==> src/rtl/mips_ctrl_pkg.sv <==
// Shared constants for the MIPS multi-cycle sequencer: opcode/funct encodings,
// ALU control codes and the sequencer state enum.
package mips_ctrl_pkg;

    localparam logic [5:0] OP_RTYPE = 6'd0;
    localparam logic [5:0] OP_LW    = 6'd35;
    localparam logic [5:0] OP_SW    = 6'd43;

    localparam logic [5:0] FN_ADD   = 6'd32;
    localparam logic [5:0] FN_SUB   = 6'd34;
    localparam logic [5:0] FN_AND   = 6'd36;
    localparam logic [5:0] FN_OR    = 6'd37;
    localparam logic [5:0] FN_NOR   = 6'd39;
    localparam logic [5:0] FN_SLT   = 6'd42;

    localparam logic [3:0] ALU_AND  = 4'd0;
    localparam logic [3:0] ALU_OR   = 4'd1;
    localparam logic [3:0] ALU_ADD  = 4'd2;
    localparam logic [3:0] ALU_SUB  = 4'd6;
    localparam logic [3:0] ALU_SLT  = 4'd7;
    localparam logic [3:0] ALU_NOR  = 4'd12;

    typedef enum logic [2:0] {
        S_IDLE,
        S_DECODE,
        S_EXEC,
        S_MEM,
        S_WB,
        S_DONE
    } seq_state_t;

endpackage

==> src/rtl/mips_instr_decode.sv <==
// Combinational opcode/funct decoder producing datapath selects, ALU code and
// instruction-class flags; unsupported encodings raise o_illegal.
module mips_instr_decode
    import mips_ctrl_pkg::*;
(
    input  logic [5:0] i_opcode,
    input  logic [5:0] i_funct,
    output logic       o_reg_dst,
    output logic       o_alu_src,
    output logic       o_mem_to_reg,
    output logic [3:0] o_alu_ctrl,
    output logic       o_is_mem,
    output logic       o_is_store,
    output logic       o_illegal
);

    always_comb begin
        o_reg_dst    = 1'b0;
        o_alu_src    = 1'b0;
        o_mem_to_reg = 1'b0;
        o_alu_ctrl   = ALU_ADD;
        o_is_mem     = 1'b0;
        o_is_store   = 1'b0;
        o_illegal    = 1'b0;
        case (i_opcode)
            OP_RTYPE: begin
                o_reg_dst = 1'b1;
                case (i_funct)
                    FN_ADD:  o_alu_ctrl = ALU_ADD;
                    FN_SUB:  o_alu_ctrl = ALU_SUB;
                    FN_AND:  o_alu_ctrl = ALU_AND;
                    FN_OR:   o_alu_ctrl = ALU_OR;
                    FN_NOR:  o_alu_ctrl = ALU_NOR;
                    FN_SLT:  o_alu_ctrl = ALU_SLT;
                    default: begin
                        o_reg_dst = 1'b0;
                        o_illegal = 1'b1;
                    end
                endcase
            end
            OP_LW: begin
                o_alu_src    = 1'b1;
                o_mem_to_reg = 1'b1;
                o_is_mem     = 1'b1;
            end
            OP_SW: begin
                o_alu_src  = 1'b1;
                o_is_mem   = 1'b1;
                o_is_store = 1'b1;
            end
            default: o_illegal = 1'b1;
        endcase
    end

endmodule

==> src/rtl/mips_instr_sequencer.sv <==
// Handshaked multi-cycle MIPS control sequencer (IDLE/DECODE/EXEC/MEM/WB/DONE).
// Optional `MIPS_SEQ_PERF_EN adds retired/illegal instruction counters.
module mips_instr_sequencer
    import mips_ctrl_pkg::*;
(
    input  logic        clk,
    input  logic        rst,
    input  logic        instr_valid,
    output logic        instr_ready,
    input  logic [31:0] instr_word,
    output logic [31:0] instr_q,
    output logic        reg_dst,
    output logic        alu_src,
    output logic        mem_to_reg,
    output logic [3:0]  alu_ctrl,
    output logic        reg_write,
    output logic        mem_read,
    output logic        mem_write,
    output logic        done,
    output logic        err
`ifdef MIPS_SEQ_PERF_EN
    ,
    output logic [31:0] perf_instr_cnt,
    output logic [31:0] perf_err_cnt
`endif
);

    seq_state_t  r_state;
    seq_state_t  w_state_next;

    logic [31:0] r_instr_q;
    logic        r_ready;
    logic        r_reg_dst;
    logic        r_alu_src;
    logic        r_mem_to_reg;
    logic [3:0]  r_alu_ctrl;
    logic        r_is_mem;
    logic        r_is_store;
    logic        r_reg_write;
    logic        r_mem_read;
    logic        r_mem_write;
    logic        r_done;
    logic        r_err;

    logic        w_reg_dst;
    logic        w_alu_src;
    logic        w_mem_to_reg;
    logic [3:0]  w_alu_ctrl;
    logic        w_is_mem;
    logic        w_is_store;
    logic        w_illegal;
    logic        w_accept;

    mips_instr_decode u_decode (
        .i_opcode     (r_instr_q[31:26]),
        .i_funct      (r_instr_q[5:0]),
        .o_reg_dst    (w_reg_dst),
        .o_alu_src    (w_alu_src),
        .o_mem_to_reg (w_mem_to_reg),
        .o_alu_ctrl   (w_alu_ctrl),
        .o_is_mem     (w_is_mem),
        .o_is_store   (w_is_store),
        .o_illegal    (w_illegal)
    );

    // r_ready is only ever high in IDLE, so it alone qualifies the handshake
    assign w_accept = r_ready && instr_valid;

    always_ff @(posedge clk) begin
        if (!rst) r_state <= S_IDLE;
        else      r_state <= w_state_next;
    end

    always_comb begin
        w_state_next = r_state;
        case (r_state)
            S_IDLE:   if (w_accept) w_state_next = S_DECODE;
            S_DECODE: w_state_next = w_illegal ? S_DONE : S_EXEC;
            S_EXEC:   w_state_next = r_is_mem ? S_MEM : S_WB;
            S_MEM:    w_state_next = r_is_store ? S_DONE : S_WB;
            S_WB:     w_state_next = S_DONE;
            S_DONE:   w_state_next = S_IDLE;
            default:  w_state_next = S_IDLE;
        endcase
    end

    // Outputs are registered from the next state so each strobe lines up
    // exactly with the cycle its state is occupied.
    always_ff @(posedge clk) begin
        if (!rst) begin
            r_instr_q    <= '0;
            r_ready      <= 1'b0;
            r_reg_dst    <= 1'b0;
            r_alu_src    <= 1'b0;
            r_mem_to_reg <= 1'b0;
            r_alu_ctrl   <= ALU_ADD;
            r_is_mem     <= 1'b0;
            r_is_store   <= 1'b0;
            r_reg_write  <= 1'b0;
            r_mem_read   <= 1'b0;
            r_mem_write  <= 1'b0;
            r_done       <= 1'b0;
            r_err        <= 1'b0;
        end else begin
            r_ready     <= (w_state_next == S_IDLE);
            r_reg_write <= (w_state_next == S_WB);
            r_mem_read  <= (w_state_next == S_MEM) && !r_is_store;
            r_mem_write <= (w_state_next == S_MEM) && r_is_store;
            r_done      <= (w_state_next == S_DONE);
            r_err       <= (w_state_next == S_DONE) && (r_state == S_DECODE);
            if (w_accept) r_instr_q <= instr_word;
            if (r_state == S_DECODE) begin
                r_reg_dst    <= w_reg_dst;
                r_alu_src    <= w_alu_src;
                r_mem_to_reg <= w_mem_to_reg;
                r_alu_ctrl   <= w_alu_ctrl;
                r_is_mem     <= w_is_mem;
                r_is_store   <= w_is_store;
            end
        end
    end

`ifdef MIPS_SEQ_PERF_EN
    logic [31:0] r_perf_instr_cnt;
    logic [31:0] r_perf_err_cnt;

    always_ff @(posedge clk) begin
        if (!rst) begin
            r_perf_instr_cnt <= '0;
            r_perf_err_cnt   <= '0;
        end else if (r_done) begin
            if (r_err) r_perf_err_cnt   <= r_perf_err_cnt + 32'd1;
            else       r_perf_instr_cnt <= r_perf_instr_cnt + 32'd1;
        end
    end

    assign perf_instr_cnt = r_perf_instr_cnt;
    assign perf_err_cnt   = r_perf_err_cnt;
`endif

    assign instr_ready = r_ready;
    assign instr_q     = r_instr_q;
    assign reg_dst     = r_reg_dst;
    assign alu_src     = r_alu_src;
    assign mem_to_reg  = r_mem_to_reg;
    assign alu_ctrl    = r_alu_ctrl;
    assign reg_write   = r_reg_write;
    assign mem_read    = r_mem_read;
    assign mem_write   = r_mem_write;
    assign done        = r_done;
    assign err         = r_err;

endmodule

==> config.mk <==
export PLATFORM = ihp-sg13g2
export DESIGN_NAME = mips_instr_sequencer
export DESIGN_NICKNAME = d
export VERILOG_FILES = /design/src/rtl/mips_ctrl_pkg.sv /design/src/rtl/mips_instr_decode.sv /design/src/rtl/mips_instr_sequencer.sv
export SDC_FILE = /design/constraint.sdc
export NUM_CORES = 1
export LEC_CHECK = 0
export BUFFER_PORTS_ARGS = -buffer_cell sg13g2_buf_1
export CAP_MARGIN = 20
export CORE_MARGIN = 20
export CORE_UTILIZATION = 55
export DETAILED_ROUTE_END_ITERATION = 12
export PLACE_DENSITY_LB_ADDON = 0.3
export SLEW_MARGIN = 20
export SYNTH_ARGS = -nofsm -noshare
export SYNTH_HDL_FRONTEND = slang
export SYNTH_SLANG_ARGS = --single-unit
==> constraint.sdc <==
create_clock -name clk -period 3.3 [get_ports clk]
set_clock_uncertainty 0.2 [all_clocks]
set_input_delay 0.66 -clock clk [delete_from_list [all_inputs] [get_ports clk]]
set_output_delay 0.66 -clock clk [all_outputs]
set_load 0.01 [all_outputs]
## Yosys cells after proc, flatten, opt, wreduce, memory -nomap -nowiden

Index checks and enable logic that the tools add are counted.

| operators by class | value |
|---|---|
| eq/ne operators | 15 |
| mux-type cells | 14 |
| reductions and logical operators | 10 |

Operator list:

| kind | number |
|---|---|
| 6-bit equality test, second input constant | 8 |
| 4-bit one-hot mux with 5 select lines | 1 |
| 3-bit one-hot mux with 5 select lines | 1 |
| 3-bit by 2-bit equality test with 1-bit output, second input constant | 3 |
| 3-bit equality test, second input constant | 3 |
| 3-bit 2-to-1 mux | 3 |
| 1-bit 2-to-1 mux | 7 |
| 3-bit logical NOT | 2 |
| 6-bit logical NOT | 1 |
| 6-bit OR reduction | 1 |
| 1-bit logical AND | 4 |
| 4-bit 2-to-1 mux | 1 |
| 3-bit by 1-bit equality test with 1-bit output, second input constant | 1 |
| 1-bit one-hot mux with 2 select lines | 1 |
| 2-bit OR reduction | 1 |
| 1-bit logical NOT | 1 |

| storage, ports and cells | value |
|---|---|
| bits in registers | 49 |
| input bits | 35 |
| output and inout bits | 45 |
| logic and storage cells | 52 |

## Depth between registers and ports, before layout

Gate-level depths: netlist of the first run.

| logic depth | value |
|---|---|
| word-level depth | 8 |
| gate-level depth with buffers | 5 |
| mapped depth without buffers | 4 |

## By module

Synthesis of the first run repeated with hierarchy kept, for this count alone.

| second synthesis, totals | value |
|---|---|
| cells, all modules | 249 |
| area, all modules | 4223.9 um2 |

Modules (own cells, without submodules):

| module | instances | cells each | area an instance (um2) | seq. area each (um2) |
|---|---|---|---|---|
| mips_instr_sequencer | 1 | 224 | 3968.1 | 2449.4 |
| mips_instr_decode | 1 | 25 | 255.8 | 0.0 |

## Worst setup path before layout of the first run

OpenSTA, ideal clock, no wires.

| path | value |
|---|---|
| path type | in2reg |
| start point | input port instr_valid |
| end point | register r_instr_q[2] (netlist: instr_q[2]) |
| setup time | 0.126 ns |
| arrival time | 1.133 ns |
| required time | 2.974 ns |
| path slack | 1.841 ns |
| stages | 5 |
| buffers on the path | 2 |
| path through | buf_1 -> nand2_1 -> buf_1 -> nand2_1 -> a21oi_1 |

| between the ends | value |
|---|---|
| cells in the longest elaborated chain, start to end | 1 |

Ends and longest elaborated chain:

| what | RTL line | text |
|---|---|---|
| start: declaration | mips_instr_sequencer.sv:8 | `input logic instr_valid,` |
| 1-bit logical AND | mips_instr_sequencer.sv:67 | `assign w_accept = r_ready && instr_valid;` |
| end signal: assignment | mips_instr_sequencer.sv:111 | `if (w_accept) r_instr_q <= instr_word;` |
| end: declaration | mips_instr_sequencer.sv:31 | `logic [31:0] r_instr_q;` |

No other way between the ends.
A chain may end at the register's enable or synchronous reset.

## Worst setup path after layout of the first run

| path | value |
|---|---|
| start point | input port rst |
| end point | register r_instr_q[16] (netlist: instr_q[16]) |

RTL lines:

| what | RTL line | text |
|---|---|---|
| start: declaration | mips_instr_sequencer.sv:7 | `input logic rst,` |

No word-level cell between the ends.

==> results of run 1 <==
-- layout make-up --
class,instances,area [um2]
flip-flops and latches,49,2400
clock buffers,9,131
multi-input cells,163,1490
clock inverters,7,38.1
fillers,326,1620
tie cells,49,356
repair buffers,99,719
inverters,5,27.2
-- critical path, delay by kind of cell --
kind                   cells  cell delay, ns
AOI/OAI and AO/OA          1            0.07
buffers and inverters      5            0.79
-- layout by cell type, fill, tap and decap left out, types with 2 or more instances in the layout --
cell,instances
nand4_1,2
inv_1,12
a221oi_1,2
tiehi,49
nor2_1,9
nor4_1,3
mux2_1,2
buf_4,9
o21ai_1,3
or2_1,2
nand2b_1,6
dfrbpq_1,49
a22oi_1,5
a21oi_1,38
a21o_1,3
and3_1,2
buf_1,99
nand3_1,38
nor2b_1,2
nand2_1,39
-- per-layer routing --
metal   GRT usage [%]  routed length [um]  vias up
Metal1              -                   -     1094
Metal2           20.2                4580      879
Metal3           11.2                3660       31
Metal4          0.119                 182        0
Metal5              0                   0        -
-- worst paths after layout --
| check | from | to | slack (ns) | cells after the start |
|---|---|---|---|---|
| max | rst | instr_q[16] | 1.67 | 6 |
| min | instr_q[8] | instr_q[8] | 0.10 | 2 |
| max reg2reg | r_state[0] | r_state[2] | 1.88 | 5 |
| min reg2reg | instr_q[8] | instr_q[8] | 0.10 | 2 |
-- cell families after synthesis --
group	Yosys count	share of synthesized area (%)
other	1	0.179
DFF	49	59.3
buffers and inverters	22	3.72
AOI/OAI and AO/OA	51	12.2
muxes	2	0.896
and+or+nand+nor	110	23.8
-- cell usage after synthesis, drive strengths merged, types with 3 or more instances --
library cell | count | area, um2
dfrbpq | 49 | 2400
nand2 | 39 | 283
a21oi | 38 | 345
nand3 | 38 | 345
buf | 17 | 123
nor2 | 9 | 65.3
nand2b | 7 | 68.9
a22oi | 5 | 54.2
inv | 5 | 27.2
nor4 | 4 | 54.4
a21o | 3 | 38.1
o21ai | 3 | 27.2
-- stage by stage --
stage	worst slack [ns]	total power [uW]	cell area, um2	hold slack [ns]	std cells
finish	1.67	1450	5160	0.102	381
global placement	1.49	1210	5000	0.0843	365
CTS	1.69	1450	5160	0.102	381
global route	1.60	1510	5160	0.119	381
floorplan	1.84	1120	4400	0.0557	283
detailed placement	1.45	1230	5000	0.0881	365
-- power groups by stage --
stage	Sequential (uW)	Clock [uW]	Combinational, uW
after floorplan	951	0	167
after global placement	953	0	261
after CTS	944	241	270
after detailed placement	956	0	269
final	944	235	270
after global routing	950	261	303
==> results.yml, run 1 <==
layout:
  drive_above_1_share_pct: 2.89
  nets: 411
  largest_register_ffs: 32
  fin_util_pct: 76.1
  antenna_cells: 0
  area_growth_pct: 27.5
critical_path:
  path_cells: "buf_1 > inv_1 > buf_1 > buf_1 > buf_1 > a21oi_1"
  cp.required_ns: 3.21
  start_kind: "input port"
  cp_max_fo: 8
  crit_type: "input port to flop"
  worstPathArrival_ns: 1.53
  crit_top_cell: "buf_1"
  worst_setup_path_end_kind: "flop"
  slowest_stage: "buf_1"
  crit_path_max_incr_delay_ns: 0.20
sta:
  timing_hold_violations_final: 0
  fin_tns_setup_ns: 0
  fin_crit_sh_pct: 49.3
  rsz0062_at_grt: "false"
  post-route-min-period_ns: 1.63
  setup_violations: 0
  slew_headroom_pct: 86.1
  maxSlewViolCount: 0
  fmax_mhz: 615
  drv_fanout: 0
  worst_pin_slew_ns: 0.349
global_route:
  grt_max_degree: 9
  antenna_found_initial: 0
  grt_pass1_vias: 2093
  overflow: 0
  grt_usage_pct: 7.58
  grt_pass1_wl_um: 13200
place:
  gp_congestion: 0.541
  place_hpwl_um: 6890
  io_buffers: 79
routing:
  drcViolationCount: 0
  routed_wl_um: 8420
  first_pass_iters: 4
  drtIter0Drc: 116
  vias: 2004
  wl_per_cell_um: 22.1
  ant_nets: 0
  viasPerCell: 5.26
floorplanning:
  dieWidth_um: 126
  fp-row-count: 21
  die-height_um: 126
  io_pins: 80
  tap_cells: 0
  core_area_um2: 6780
  dieArea_um2: 15800
  start_util_pct: 59.7
logic_synthesis:
  synth_seq_area_share_pct: 59.3
  avgSynthCellArea_um2: 17.2
  syn_area_um2: 4050
  synth_ff_type: "dfrbpq_1"
  synthCells: 235
  ys_types: 26
  yosysWarnings: 1
  synth-seq-cells: 49
run:
  maxCapViolations: 0
clock_network:
  cts_setup_buffers: 0
  numCtsBuffers: 9
  clk_pin_slew_worst_paths_ns: 0.05
  cts_max_path_buffers: 2
  htreeDepth: 3
  cts_resized: 0
  cts_tree: "built"
  root_buffer: "buf_4"
  ctsHoldBuffers: 0
  clk_latency_ns: 0.23
  clock_sinks: 49
power:
  ir_worst_vdd_v: 0.00281
  p_leak_uw: 0.117
  internal_power_uw: 1110
  switching_share_pct: 23.6
  pwr_density_cell_nw_per_um2: 281
  pwr-share-seq_pct: 65.1
  pwr-share-clk_pct: 16.2
  power_frac_comb_pct: 18.6
  power_switching_uw: 342
hold_path:
  hold_class: "flop to flop"
outcome:
  status: "finished, final reports clean"
No activity file was read; power rests on OpenSTA's default activity.
==> inputs of run 2 (changes only) <==
--- a/config.mk
+++ b/config.mk
@@ -8,7 +8,7 @@
 export BUFFER_PORTS_ARGS = -buffer_cell sg13g2_buf_1
 export CAP_MARGIN = 20
 export CORE_MARGIN = 20
-export CORE_UTILIZATION = 55
+export CORE_UTILIZATION = 51
 export DETAILED_ROUTE_END_ITERATION = 12
 export PLACE_DENSITY_LB_ADDON = 0.3
 export SLEW_MARGIN = 20
==> constraint.sdc (replaced) <==
create_clock -name clk -period 1.7 [get_ports clk]
set_clock_uncertainty 0.2 [all_clocks]
set_input_delay 0.34 -clock clk [delete_from_list [all_inputs] [get_ports clk]]
set_output_delay 0.34 -clock clk [all_outputs]
set_load 0.01 [all_outputs]
==> run 2 against run 1 <==
  * Clock power rose by 94%
  * Count of clock-buffer cells in the layout unchanged
  * Combinational power increased by 96%
  * Power up 94%
  * Worst hold slack got worse by 0.034 ns
  * First-iteration DRC count is 32% lower
  * Sequential share of layout area down 0.065 points
  * Critical path depth down 2
  * Non-clock buffer count grew 1
  * Cell count rose by 0.26%
  * Setup slack got worse by 1.3 ns
  * Critical endpoint is now alu_ctrl[2]
==> results.yml, run 2 (synthesized netlist as in run 1, its figures left out) <==
sta:
  drv_fanout: 0
  fin_crit_sh_pct: 80.6
  fin_tns_setup_ns: 0
  rsz0062_at_grt: "false"
  maxSlewViolCount: 0
  worst_pin_slew_ns: 0.330
  hold_ws_ns: 0.0682
  fmax_mhz: 730
  slew_headroom_pct: 86.8
  post-route-min-period_ns: 1.37
  timing_hold_violations_final: 0
  setup_violations: 0
power:
  total_power_uw: 2810
  ir_worst_vdd_v: 0.00410
  p_leak_uw: 0.157
  pwr_density_cell_nw_per_um2: 544
routing:
  viasPerCell: 5.34
  drtIter0Drc: 79
  vias: 2041
  first_pass_iters: 4
  routed_wl_um: 8680
  highest_layer: "Metal4"
  dr_wl_metal4_um: 64
  wl_per_cell_um: 22.7
  drcViolationCount: 0
  wl_metal3_um: 3960
  ant_nets: 0
  metal2_length_um: 4660
layout:
  layout_commonest_cell: "buf_1"
  largest_register_ffs: 32
  antenna_cells: 0
  drive_above_1_share_pct: 2.88
  area_growth_pct: 27.6
  nets: 412
  layout_common_cells: "buf_1 (100), dfrbpq_1 (49), tiehi (49)"
global_route:
  antenna_found_initial: 0
  grt_usage_pct: 7.61
  overflow: 0
  grt_pass1_wl_um: 13800
  grt_max_degree: 9
  grt_pass1_vias: 2119
critical_path:
  cp.required_ns: 1.61
  start_kind: "flop"
  crit_type: "flop to flop"
  worstPathArrival_ns: 1.28
  r2r-start: "r_state[0]"
  reg2reg_depth: 4
  rr_endpoint: "alu_ctrl[2]"
  cp_max_fo: 8
  worst_setup_path_end_kind: "flop"
  setup.worst_path.start: "r_state[0]"
  rrSetupSlack_ns: 0.33
place:
  place_hpwl_um: 7060
  gp_congestion: 0.547
  io_buffers: 79
hold_path:
  hold_class: "input port to flop"
  hold_path_depth: 3
  hold_path_end: "instr_q[16]"
  min_from: "instr_word[16]"
clock_network:
  cts_tree: "built"
  htreeDepth: 3
  cts_max_path_buffers: 2
  root_buffer: "buf_4"
  clk_latency_ns: 0.24
  cts_setup_buffers: 0
  clk_pin_slew_worst_paths_ns: 0.05
  clock_sinks: 49
  cts_resized: 0
  ctsHoldBuffers: 0
  numCtsBuffers: 9
floorplanning:
  dieArea_um2: 16700
  dieWidth_um: 129
  die-height_um: 129
  core_area_um2: 7380
  io_pins: 80
  fp-row-count: 22
  start_util_pct: 54.9
  tap_cells: 0
run:
  maxCapViolations: 0
outcome:
  status: "finished, final reports clean"
## run 2: worst max path at each step
stage / slack [ns] / endpoint / depth (start not counted)
after floorplan: 0.47 / done / 4
after global placement: 0.35 / instr_q[25] / 5
after detailed placement: 0.30 / instr_q[9] / 5
after CTS: 0.34 / done / 4
after global routing: 0.25 / done / 4
final: 0.33 / alu_ctrl[2] / 4
## run 2: area by class of cell
| class | count | area (um2) |
|---|---|---|
| Sequential cell | 49 | 2400 |
| Clock buffer | 9 | 131 |
| Inverter | 5 | 27.2 |
| Tie cell | 49 | 356 |
| Fill cell | 365 | 2210 |
| Timing Repair Buffer | 100 | 726 |
| Clock inverter | 7 | 38.1 |
| Multi-Input combinational cell | 163 | 1490 |
## run 2: per-stage QoR
step	worst slack (ns)	cell area, um2	util (%)	cells
5_1_grt	0.246	5170	70.0	382
6_report	0.330	5170	70.0	382
3_5_place_dp	0.297	5000	67.7	366
2_1_floorplan	0.465	4400	-	283
4_1_cts	0.336	5170	70.0	382
3_3_place_gp	0.345	5000	67.7	366
## run 2: worst max-delay path, stage by stage, from the launching register on
cell and delay (ns):
dfrbpq_1 0.23, nand2b_1 0.23, nor4_1 0.28, nand4_1 0.21, a21oi_1 0.10
## run 2: metal layers
layer,vias up,GRT usage [%]
Metal4,0,0
Metal1,1095,-
Metal3,22,11.7
Metal5,-,0
Metal2,924,19.6
## run 2: power breakdown
group | internal [uW] | switching (uW) | total (uW)
Clock | 207 | 249 | 457
Sequential | 1750 | 76.3 | 1830
Combinational | 191 | 340 | 530
==> inputs of run 3 (changes only) <==
--- a/config.mk
+++ b/config.mk
@@ -5,6 +5,7 @@
 export SDC_FILE = /design/constraint.sdc
 export NUM_CORES = 1
 export LEC_CHECK = 0
+export ABC_AREA = 1
 export BUFFER_PORTS_ARGS = -buffer_cell sg13g2_buf_1
 export CAP_MARGIN = 20
 export CORE_MARGIN = 20
==> constraint.sdc (replaced) <==
create_clock -name clk -period 1.4 [get_ports clk]
set_clock_uncertainty 0.2 [all_clocks]
set_input_delay 0.28 -clock clk [delete_from_list [all_inputs] [get_ports clk]]
set_output_delay 0.28 -clock clk [all_outputs]
set_load 0.01 [all_outputs]
==> run 3 against run 2 <==
  * Via count down 9.8%
  * Critical path depth up 3
  * Combinational power is 33% higher
  * Cell count rose by 2.9%
  * Design area is 1.1% lower
  * Clock power increased by 22%
  * Synthesized cell count up 1.7%
  * Setup slack lost 0.19 ns
  * Largest cell class unchanged
  * Highest routed layer unchanged
==> results.yml, run 3 <==
logic_synthesis:
  synthMuxAreaShare_pct: 0
  synth_ff_type: "dfrbpq_1"
  synth_comb_area_leader: "compound AO/OA/AOI/OAI gates"
  syn_area_um2: 3920
  yosysMostFrequentCell: "dfrbpq_1"
  ys_types: 19
  yosys-top-cells-area: "dfrbpq_1 (61%), a21oi_1 (10%), o21ai_1 (7.9%), inv_1 (5.7%), nand2_1 (2.8%)"
  avgSynthCellArea_um2: 16.4
  synth-seq-cells: 49
  synth.largest_area_cell: "dfrbpq_1"
  synth_top_area_share_pct: 61.2
  synth_seq_area_share_pct: 61.2
  synthCells: 239
  synth-simple-area-share_pct: 11.3
  synth_compound_area_share_pct: 18.8
  synth_xor_xnor_area_share_pct: 0
  yosysWarnings: 1
  synth_commonest_cells: "dfrbpq_1 (49), a21oi_1 (45), inv_1 (41)"
critical_path:
  rrSetupSlack_ns: 0.14
  worstPathArrival_ns: 1.18
  slowest_stage: "dfrbpq_1"
  path_cells: "inv_4 > nor3_2 > inv_4 > nor2_2 > nand3_1 > nand2_2 > and2_1"
  crit_path_max_incr_delay_ns: 0.23
  cp_max_fo: 7
  cp.required_ns: 1.32
  worst_setup_path_end_kind: "flop"
  crit_top_cell: "inv_4"
  crit_type: "flop to flop"
  reg2reg_depth: 7
  start_kind: "flop"
layout:
  layout_commonest_cell: "buf_1"
  area_growth_pct: 30.4
  nets: 423
  layout_common_cells: "buf_1 (98), dfrbpq_1 (49), tiehi (49)"
  largest_register_ffs: 32
  multi_input_area_um2: 1180
  antenna_cells: 0
  n_fill_cell: 378
  drive_above_1_share_pct: 4.58
  fin_util_pct: 70.4
  ff_latch_area_um2: 2400
  design_area_um2: 5120
clock_network:
  htreeDepth: 3
  cts_max_path_buffers: 2
  cts_tree: "built"
  clk_latency_ns: 0.23
  clk_pin_slew_worst_paths_ns: 0.05
  root_buffer: "buf_4"
  numCtsBuffers: 9
  cts_resized: 0
  ctsHoldBuffers: 0
  clock_sinks: 49
  cts_setup_buffers: 0
floorplanning:
  io_pins: 80
  start_util_pct: 54.0
  die-height_um: 128
  tap_cells: 0
  core_area_um2: 7260
  fp-row-count: 22
  dieWidth_um: 128
  dieArea_um2: 16300
sta:
  rsz0062_at_grt: "false"
  timing_hold_violations_final: 0
  fin_tns_setup_ns: 0
  fin_crit_sh_pct: 90.0
  worst_slack_ns: 0.140
  setup_violations: 0
  drv_fanout: 0
  maxSlewViolCount: 0
  fmax_mhz: 794
  worst_pin_slew_ns: 0.209
  slew_headroom_pct: 91.7
  post-route-min-period_ns: 1.26
  hold_ws_ns: 0.0407
global_route:
  grt_pass1_vias: 1875
  antenna_found_initial: 0
  grt_max_degree: 9
  grt_usage_pct: 7.04
  grt_pass1_wl_um: 12100
  overflow: 0
run:
  maxCapViolations: 0
place:
  gp_congestion: 0.518
  io_buffers: 79
  place_hpwl_um: 6430
  dpl_cell_area_um2: 4950
  pre_cts_ws_ns: 0.108
power:
  ir_worst_vdd_v: 0.00315
  pwr_density_cell_nw_per_um2: 704
  p_leak_uw: 0.151
routing:
  drtIter0Drc: 49
  vias: 1840
  wl_per_cell_um: 19.9
  first_pass_iters: 4
  routed_wl_um: 7840
  ant_nets: 0
  viasPerCell: 4.68
  drcViolationCount: 0
hold_path:
  hold_class: "input port to flop"
  hold_path_depth: 3
outcome:
  status: "finished, final reports clean"
-- run 3: changes by cell type in the layout (fill, tap and decap cells not counted), sizes merged, moves of 4 or more --
cell	before	now
nand2b	7	0
inv	12	50
o21ai	3	34
nand2	39	16
nand3	38	6
nor3	1	7
nor2	9	15
a21oi	38	45
nor4	4	0
-- run 3: cells by family (layout without fill, tap and decap cells) --
kind of cell / Yosys count / count (layout)
AOI/OAI and AO/OA: 81 / 81
buffers and inverters: 55 / 161
DFF: 49 / 49
other: 1 / 49
and+or+nand+nor: 53 / 53
-- run 3: routing by layer --
| metal | wire length (um) | up-vias | global-route usage (%) |
|---|---|---|---|
| Metal5 | 0 | - | 0 |
| Metal4 | 123 | 0 | 0 |
| Metal3 | 3070 | 17 | 9.64 |
| Metal2 | 4640 | 748 | 19.8 |
| Metal1 | - | 1075 | - |
-- run 3: worst paths after layout --
path,startpoint,to
worst max-delay path,r_state[0],reg_write
worst min-delay path,instr_word[13],instr_q[13]
worst max register to register,r_state[0],reg_write
worst min register to register,instr_q[6],instr_q[6]
-- run 3: cell type report --
class,count,share of cell area [%]
sequential,49,46.9
timing repair buffer,102,14.9
clock buffer,9,2.55
clock inverter,7,0.745
tie,49,6.95
multi-input combinational,134,23.1
inverter,43,4.79
-- run 3: report_power, final --
group          switching, uW  internal, uW
clock network            307           252
logic                    444           264
registers               93.6          2240
-- run 3: metrics by stage --
step / power, uW / instances
2_1_floorplan: 2770 / 287
3_3_place_gp: 3050 / 377
3_5_place_dp: 3080 / 377
4_1_cts: 3640 / 393
5_1_grt: 3800 / 393
6_report: 3600 / 393
-- run 3: critical path: cells and delay by family, from the launching register on --
family | cells | cell delay, ns
buf+inv | 2 | 0.13
flops | 1 | 0.23
simple gates | 5 | 0.61
